===== config.mk =====
export PLATFORM = ihp-sg13g2
export DESIGN_NAME = reg_vec_serializer
export DESIGN_NICKNAME = d
export VERILOG_FILES = /design/src/rtl/reg_vec_serializer.sv
export SDC_FILE = /design/constraint.sdc
export NUM_CORES = 1
export LEC_CHECK = 0
export ABC_CLOCK_PERIOD_IN_PS = 1300
export BUFFER_PORTS_ARGS = -buffer_cell sg13g2_buf_2
export CORE_AREA = 24 24 87 90
export CTS_CLUSTER_SIZE = 4
export DETAILED_ROUTE_END_ITERATION = 16
export DIE_AREA = 0 0 111 114
export GPL_ROUTABILITY_DRIVEN = 0
export GPL_TIMING_DRIVEN = 0
export HOLD_SLACK_MARGIN = 0.1
export PLACE_DENSITY = 0.55
export RECOVER_POWER = 50
export SYNTH_ARGS = -nofsm -noshare
export SYNTH_HDL_FRONTEND = slang
export SYNTH_SLANG_ARGS = --single-unit

===== constraint.sdc =====
create_clock -name clk -period 1.3 [get_ports clk]
set_input_delay 0.195 -clock clk [delete_from_list [all_inputs] [get_ports clk]]
set_output_delay 0.195 -clock clk [all_outputs]
set_load 0.05 [all_outputs]

===== src/rtl/reg_vec_serializer.sv =====
// Parallel-to-serial converter: captures a LANES x WIDTH vector, then emits lane 0 first.
// Optional macro REG_VEC_SER_PIPE_EN allows a new capture on the last beat (zero-bubble).
//
// state  | meaning
// S_IDLE | waiting for an input vector, in_ready high once out of reset
// S_SEND | streaming shadow lanes, one per accepted output beat
module reg_vec_serializer #(
  parameter int WIDTH = 3,
  parameter int LANES = 3,
  localparam int IDXW = (LANES > 1) ? $clog2(LANES) : 1
) (
  input  logic                   clk,
  input  logic                   reset,
  input  logic                   in_valid,
  output logic                   in_ready,
  input  logic [LANES*WIDTH-1:0] in_vec,
  output logic                   out_valid,
  input  logic                   out_ready,
  output logic [WIDTH-1:0]       out_data,
  output logic [IDXW-1:0]        out_idx,
  output logic                   out_last
);

  localparam logic [0:0] S_IDLE = 1'b0;
  localparam logic [0:0] S_SEND = 1'b1;
  localparam logic [IDXW-1:0] LAST_IDX = IDXW'(LANES - 1);

  logic [0:0]             r_state;
  logic                   r_alive;
  logic [IDXW-1:0]        r_idx;
  logic [LANES*WIDTH-1:0] r_shadow;

  logic             w_send;
  logic             w_last_idx;
  logic             w_beat;
  logic             w_in_ready;
  logic             w_capture;
  logic [WIDTH-1:0] w_lane;

  assign w_send     = (r_state == S_SEND);
  assign w_last_idx = (r_idx == LAST_IDX);
  assign w_beat     = w_send && out_ready;

  // r_alive keeps in_ready low for the cycle in which reset was sampled high
`ifdef REG_VEC_SER_PIPE_EN
  assign w_in_ready = ((r_state == S_IDLE) && r_alive) || (w_send && w_last_idx && out_ready);
`else
  assign w_in_ready = (r_state == S_IDLE) && r_alive;
`endif

  assign w_capture = in_valid && w_in_ready;

  always_ff @(posedge clk) begin
    if (reset) begin
      r_state  <= S_IDLE;
      r_alive  <= 1'b0;
      r_idx    <= '0;
      r_shadow <= '0;
    end else begin
      r_alive <= 1'b1;
      if (w_capture) begin
        r_shadow <= in_vec;
        r_idx    <= '0;
        r_state  <= S_SEND;
      end else if (w_beat) begin
        if (w_last_idx) begin
          r_idx   <= '0;
          r_state <= S_IDLE;
        end else begin
          r_idx <= r_idx + IDXW'(1);
        end
      end
    end
  end

  always_comb begin
    w_lane = '0;
    for (int k = 0; k < LANES; k++) begin
      if (r_idx == k[IDXW-1:0]) w_lane = r_shadow[k*WIDTH +: WIDTH];
    end
  end

  assign in_ready  = w_in_ready;
  assign out_valid = w_send;
  assign out_data  = w_send ? w_lane : '0;
  assign out_idx   = r_idx;
  assign out_last  = w_send && w_last_idx;

endmodule


# Word level (Yosys, flattened, before mapping)
# Cells that the tools add are included.
# W data, S select, Z words.
[op_classes]
n_addsub = 1
eq_ne = 2
n_mux = 9
bitwise = 1
n_reduce_logical = 9
[op_table]
columns = ["cell", "n"]
rows = [
  ["$mux W3", 4],
  ["$logic_and A1 B1 Y1", 4],
  ["$mux W1", 4],
  ["$reduce_bool A2 Y1", 2],
  ["$add A2 B1 Y2 const B", 1],
  ["$eq A2 B1 Y1 const B", 1],
  ["$eq A2 B2 Y1 const B", 1],
  ["$logic_not A2 Y1", 1],
  ["$mux W2", 1],
  ["$reduce_and A2 Y1", 1],
  ["$reduce_or A2 Y1", 1],
  ["$not A1 Y1", 1],
]
[word_totals]
regBits = 13
inputBits = 13
output_inout_bits = 8
wordCells = 26

# Depth between registers and ports, before layout
# Gate-level depths: netlist of the first run.
[depth]
ltp_word = 5
mapped_depth = 4
depth_no_buf = 3

# Worst setup path after synthesis of the first run
# OpenSTA, ideal clock, no wires.
[synth_path]
kind = "flip-flop to output port"
from = "register r_idx[0], in the netlist out_idx[0]"
to = "output out_data[2]"
arrival_time_ns = 0.988
required_time_ns = 1.105
slack_ns = 0.117
stages_incl_launch_ff = 5
path_cell_list = "dfrbpq_1 -> buf_1 -> nor2b_1 -> a22oi_1 -> nor2_1"
[synth_via]
elab_chain_len = 5
elab_cells_between_ends = 7
[synth_lines]
columns = ["item", "line", "text"]
rows = [
  ["from (decl)", "30", "logic [IDXW-1:0] r_idx;"],
  ["from (signal assigned)", "70", "r_idx <= r_idx + IDXW'(1);"],
  ["$logic_not A2 Y1", "79", "if (r_idx == k[IDXW-1:0]) w_lane = r_shadow[k*WIDTH +: WIDTH];"],
  ["$mux W3 (2 in series)", "79", ""],
  ["$mux W3 *", "79", ""],
  ["$mux W3 *", "85", "assign out_data = w_send ? w_lane : '0;"],
  ["to (decl)", "19", "output logic [WIDTH-1:0] out_data,"],
]
# Every way passes the cells marked *; elsewhere a longest branch is shown, timed or not.

# Final worst setup path of the first run
# Ends and elaborated chain as after synthesis.

==> results of run 1 <==
-- logic make-up (layout without fill, tap and decap cells) --
logic type             after synthesis  in the layout
AOI/OAI and AO/OA                   11             11
buffers and inverters                6             34
muxes                               10             10
other                                1             13
DFF                                 13             13
and+or+nand+nor                     24             24
-- routing by layer --
metal	up-vias	part of all wire, %
Metal1	294	-
Metal2	208	55
Metal3	14	41
Metal4	0	3.6
Metal5	-	0
-- cells in the final DEF (no fill, tap or decap), types with 2 or more instances in the layout --
cell type and n:
a21oi_1 7, and2_1 10, o21ai_1 2, mux2_1 10, dfrbpq_1 13, buf_1 10
buf_2 19, nand2_1 4, inv_1 4, tiehi 13, nor2b_1 5
-- state kept, by name (all words and copies together), names as in the netlist --
register and cells:
out_idx 2, out_valid 1, r_shadow 9, r_alive 1
-- layout make-up --
class	count	area [sq um]
fillers	260	2280
clock buffers	3	27.2
tie cells	13	94.3
clock inverters	1	5.44
multi-input cells	45	508
plain buffers	3	21.8
repair buffers	24	210
inverters	3	16.3
flip-flops and latches	13	637
-- worst reg2reg max path, stage delays in order, from the launching register on --
cell      delay, ps
dfrbpq_1        210
buf_1           160
nand3b_1        130
buf_1           120
buf_2           170
mux2_1          190
and2_1           70
-- final timing paths --
path / from / end / slack, ps / depth (start not counted)
min reg2reg: out_valid / out_idx[1] / 330 / 2
max reg2reg: out_valid / r_shadow[3] / 150 / 6
min: reset / out_valid / 140 / 2
max: out_idx[0] / out_data[2] / 140 / 6
-- what timing repair did --
action | CTS | global route
hold buffers | 0 | 0
gates resized for setup | 0 | 4
setup endpoints to repair | 0 | 7
-- power breakdown --
group	switching, mW	total (mW)	internal (mW)
clock	0.0813	0.130	0.0488
sequential	0.00553	0.562	0.556
combinational	0.0440	0.0865	0.0424
-- per-stage QoR --
| stage | hold slack [ps] | std cells | worst slack [ps] |
|---|---|---|---|
| global placement | 323 | 97 | 328 |
| finish | 143 | 105 | 144 |
| CTS | 125 | 105 | 23.6 |
| global route | 138 | 105 | 34.5 |
| floorplan | 248 | 77 | 117 |
| detailed placement | 316 | 101 | 74.8 |
==> qor.txt, run 1 <==
Rel. slew slack: 91.2%
Crit Path Class: flip-flop to primary output
CTS Buffer Depth: 2
Post-synthesis xor/xnor area fraction: 0%
Initial antenna violation count: 0
Synthesized instance count: 65
Largest area contributor in the netlist: dfrbpq_1
Largest family of logic cells by synthesized area: simple AND/OR/NAND/NOR gates
Tapcell Cnt: 0
Global Route Metal3 Usage: 3.89%
Most frequent cell after synthesis: dfrbpq_1
Worst Skew: 6.73 ps
GRT Residual Overflow: 0
Final period util: 88.9%
Synth unique cells: 17
Status: complete, no violations
Syn Area/Cell: 18.4 sq um
Drt via density: 4.91
GRT busiest layer: Metal2
Final Critical Period: 1160 ps
Hold crit path type: input pin to flip-flop
Metal4 Wirelength: 82 um
GRT Total Usage: 2.64%
Site row count: 16
CP bufs+invs: 3
Initial Util: 31.4%
Power Density: 512 nW/um^2
Post-DP HPWL: 1.90 mm
Critical path's top delay family: buffers and inverters
Top cells by count, synth: dfrbpq_1, and2_1, mux2_1
P&R area growth vs syn: 27.4%
Worst Setup End Kind: primary output
Synth warnings: 1
Worst Tran Pin Value: 220 ps
WP data arrival: 960 ps
Routed wl Metal3: 942 um
Final net count: 119
Final wirelength: 2.29 mm
I/O Pins: 21
Die Y: 114 um
Port bufs: 20
Latest clock arrival within the worst-skew pair: 170 ps
DR pass1 iterations: 4
DR DRC count: 0
RSZ-0062 raised after global routing: false
Top post-synthesis cells by area: dfrbpq_1, mux2_1, and2_1
Cells along the critical path: buf_1, buf_2, nor2b_2, a22oi_1, nor2_1, buf_4
Critical Path Fanout Max: 8
Number of global-route vias before repair: 544
Cell Area, Placed: 1490 sq um
Fin area: 1520 sq um
Die X-Extent: 111 um
Layout cell share with drive strength beyond 1: 20.0%
CTS root buf: buf_2
Metal4 usage in global routing: 0%
Power Total: 0.778 mW
First-pass GRT wire length: 3.51 mm
Setup violations, final: 0
Synth Flop Type: dfrbpq_1
Clock slew at reported path FFs: 80 ps
Core ar.: 3800 sq um
# clock sinks: 13
Leakage: 146 nW
VDD IR max: 2.29 mV
Metal2 Wirelength: 1.26 mm
Fmax: 0.865 GHz
# diodes: 0
CTS buffer count: 3
CP required: 1110 ps
Max stage delay on crit path: 210 ps
CP max-delay cell: dfrbpq_1
Seq/Total Area, Yosys: 53.3%
Mux cell area share after synthesis: 15.2%
Pins Over Slew Limit: 0
Final setup TNS: 0 ps
Routed Antenna Nets: 0
Largest net degree at the start of global routing: 9
Detailed router's first-iteration violation count: 24
Simple-gate share of the synthesized area: 18.2%
Startpoint types: flip-flop
Pins over their fanout limit: 0
Netlist Area Pre-Place: 1190 sq um
Synth Register Bits: 13
Drt wl/cell: 21.8 um
H-tree depth: 1
Die area: 12,700 sq um
Endpoints failing hold: 0
Max-cap violations: 0
Compound-gate portion of the synthesized area: 8.81%
Util after Layout: 40.0%
Vias after detailed routing: 516
CTS tree: built
Post-CTS Setup Repair Bufs: 0
Global-route Metal2 utilization: 7.10%
Area share of the largest cell type after synthesis: 53.3%
Power figures use the tool's default switching activity.
==> run 2: changes to the inputs <==
--- a/config.mk
+++ b/config.mk
@@ -7,10 +7,10 @@
 export LEC_CHECK = 0
 export ABC_CLOCK_PERIOD_IN_PS = 1300
 export BUFFER_PORTS_ARGS = -buffer_cell sg13g2_buf_2
-export CORE_AREA = 24 24 87 90
+export CORE_AREA = 18 18 81 84
 export CTS_CLUSTER_SIZE = 4
 export DETAILED_ROUTE_END_ITERATION = 16
-export DIE_AREA = 0 0 111 114
+export DIE_AREA = 0 0 99 102
 export GPL_ROUTABILITY_DRIVEN = 0
 export GPL_TIMING_DRIVEN = 0
 export HOLD_SLACK_MARGIN = 0.1
==> constraint.sdc (replaced) <==
create_clock -name clk -period 1.3 [get_ports clk]
set_input_delay 0.39 -clock clk [delete_from_list [all_inputs] [get_ports clk]]
set_output_delay 0.39 -clock clk [all_outputs]
set_load 0.05 [all_outputs]
==> run 2 against run 1 <==
Combinational power rose by 9.1%. Sequential share of layout area decreased by 2.1 points. Utilization is 0.20 points higher. Die area decreased by 20%. Final area grew 6.0%. Worst setup slack got worse by 57 ps. Critical endpoint unchanged. Fmax down 4.7%. Via count decreased by 3.3%. Highest routed layer unchanged. Sequential cell count did not move. Cell count increased by 0.95%. Non-clock buffer count increased by 1.
==> qor.txt, run 2 (synthesis results as in run 1) <==
Endpoints failing hold: 0 (unchanged)
Pins over their fanout limit: 0 (unchanged)
Final wirelength: 2.21 mm (-3.4%)
Filler instances: 257 (-1.2%)
Initial antenna violation count: 0 (unchanged)
Drt wl/cell: 20.8 um (-4.3%)
Die Y: 102 um (-11%)
Worst Skew: 4.27 ps (-2.46 ps)
Setup violations, final: 0 (unchanged)
Max FFs per register: 9 (unchanged)
Final period util: 93.4% (+4.4 points)
CP max-delay cell: dfrbpq_2
Pint: 0.654 mW (+0.98%)
I/O Pins: 21 (unchanged)
P_sw: 0.134 mW (+2.5%)
Drt via density: 4.71 (-4.2%)
Area of the multi-input gates: 526 sq um (+3.6%)
CP bufs+invs: 1 (-2)
Leakage: 158 nW (+8.3%)
RSZ-0062 raised after global routing: false
Largest net degree at the start of global routing: 9 (unchanged)
Max stage delay on crit path: 230 ps (+20 ps)
Worst reg2reg path endpoint: r_shadow[3]
Logic gate share of total power: 12.0% (+0.9 points)
H-tree depth: 1 (unchanged)
Site row count: 17 (+1)
Worst Setup End Kind: primary output
Routed Antenna Nets: 0 (unchanged)
DR DRC count: 0 (unchanged)
GRT Residual Overflow: 0 (unchanged)
Hold Buf Count CTS: 0 (unchanged)
Crit Path Class: flip-flop to primary output
Layout cell share with drive strength beyond 1: 27.4% (+7.4 points)
FF-to-FF setup slack: 160 ps (about the same)
Die area: 10,100 sq um (-20%)
Crit path from: out_idx[0]
P&R area growth vs syn: 35.0%
Number of global-route vias before repair: 512 (-5.9%)
First-pass GRT wire length: 3.45 mm (-1.7%)
Startpoint types: flip-flop
Vias after detailed routing: 499 (-3.3%)
Critical Path Fanout Max: 5 (-3)
Switching share of power: 17.0% (+0.20 points)
Final net count: 120 (+0.84%)
CTS root buf: buf_2
Port bufs: 20 (unchanged)
Critical path's top delay family: flip-flops
Latest clock arrival within the worst-skew pair: 170 ps (about the same)
Final Critical Period: 1210 ps (+57.4 ps)
Status: complete, no violations
Worst r2r src: out_valid
Post-DP HPWL: 1.82 mm (-4.7%)
Util after Layout: 40.2% (+0.20 points)
Critical path depth: 4 (-2)
Fmax: 0.824 GHz (-4.7%)
Tapcell Cnt: 0 (unchanged)
CP required: 910 ps (-200 ps)
Worst Tran Pin Value: 221 ps (+0.981 ps)
Crit path to: out_data[2]
Clock share of power: 16.5% (-0.2 points)
Core ar.: 4010 sq um (+5.4%)
Pins Over Slew Limit: 0 (unchanged)
WP data arrival: 820 ps (-140 ps)
Rel. slew slack: 91.2% (about the same)
Share of power burned in registers: 71.5% (-0.7 points)
DR pass1 iterations: 3 (-1)
GRT Total Usage: 3.33% (+0.69 points)
Power Density: 489 nW/um^2 (-4.5%)
# clock sinks: 13 (unchanged)
Die X-Extent: 99 um (-11%)
Biggest register: r_shadow
Register area: 640 sq um (+0.57%)
Clock slew at reported path FFs: 80 ps (about the same)
CTS buffer count: 3 (unchanged)
Commonest non-fill, non-tap cell in the layout: buf_2
CTS Buffer Depth: 2 (unchanged)
Max-cap violations: 0 (unchanged)
Cells along the critical path: mux2_1, a22oi_1, nor2_2, buf_8
Final setup TNS: 0 ps (unchanged)
R2R depth: 6 (unchanged)
Commonest cells after routing, fill and taps aside: buf_2, tiehi, dfrbpq_1
Detailed router's first-iteration violation count: 14 (-42%)
VDD IR max: 2.72 mV (+19%)
Hold crit path type: input pin to flip-flop
CTS tree: built
Initial Util: 29.8% (-1.6 points)
# diodes: 0 (unchanged)
## run 2: cell count changes in the layout (fill, tap and decap cells not counted), sizes merged
cell / previous run / this run
buf: 30 / 31
## run 2: worst min-delay path by stage
stage / from / end / slack (ps) / cells past startpoint
6_report: reset / out_valid / 330 / 2
5_1_grt: reset / out_valid / 320 / 2
3_5_place_dp: out_idx[1] / out_idx[1] / 330 / 2
3_3_place_gp: out_idx[1] / out_idx[1] / 320 / 2
4_1_cts: reset / out_valid / 320 / 2
2_1_floorplan: r_shadow[0] / r_shadow[0] / 360 / 2
## run 2: power groups by stage
stage               registers (mW)  logic [mW]  clock network, mW
detailed placement           0.574      0.0912                  0
finish                       0.563      0.0944              0.130
floorplan                    0.579      0.0549                  0
global route                 0.564       0.104              0.145
global placement             0.576      0.0836                  0
CTS                          0.563      0.0945              0.136
## run 2: area by class of cell
class / count / share of cell area [%]
sequential: 13 / 39.8
multi-input combinational: 45 / 32.7
timing repair buffer: 26 / 17.2
tie: 13 / 5.86
clock buffer: 3 / 1.69
buffer: 2 / 1.35
inverter: 3 / 1.13
clock inverter: 1 / 0.338
## run 2: layer usage
| metal | wire length, um | part of all wire [%] | vias up | global-route usage, % |
|---|---|---|---|---|
| Metal1 | - | - | 301 | - |
| Metal2 | 1270 | 57 | 194 | 8.65 |
| Metal3 | 925 | 42 | 4 | 5.02 |
| Metal4 | 13 | 0.59 | 0 | 0 |
| Metal5 | 0 | 0 | - | 0 |
## run 2: repair_timing
action | CTS | global route
pin swaps | 0 | 1
gates resized for setup | 10 | 5
setup buffers | 0 | 2
endpoints found under the setup margin | 4 | 4
## run 2: worst register-to-register path: stages (launching register included)
cell and delay (ps):
dfrbpq_1 200, buf_2 120, nand3b_1 110, buf_4 110, buf_1 210, mux2_1 210, and2_1 70
## run 2: stage by stage
| step | std cells | hold WS [ps] | setup WS (ps) | total power, mW | cell area [sq um] |
|---|---|---|---|---|---|
| 2_1_floorplan | 77 | 365 | 47.0 | 0.634 | 1300 |
| 3_3_place_gp | 97 | 316 | 143 | 0.659 | 1480 |
| 3_5_place_dp | 101 | 326 | 52.7 | 0.665 | 1510 |
| 4_1_cts | 104 | 322 | 45.4 | 0.793 | 1590 |
| 5_1_grt | 106 | 323 | 8.40 | 0.812 | 1610 |
| 6_report | 106 | 331 | 86.4 | 0.788 | 1610 |
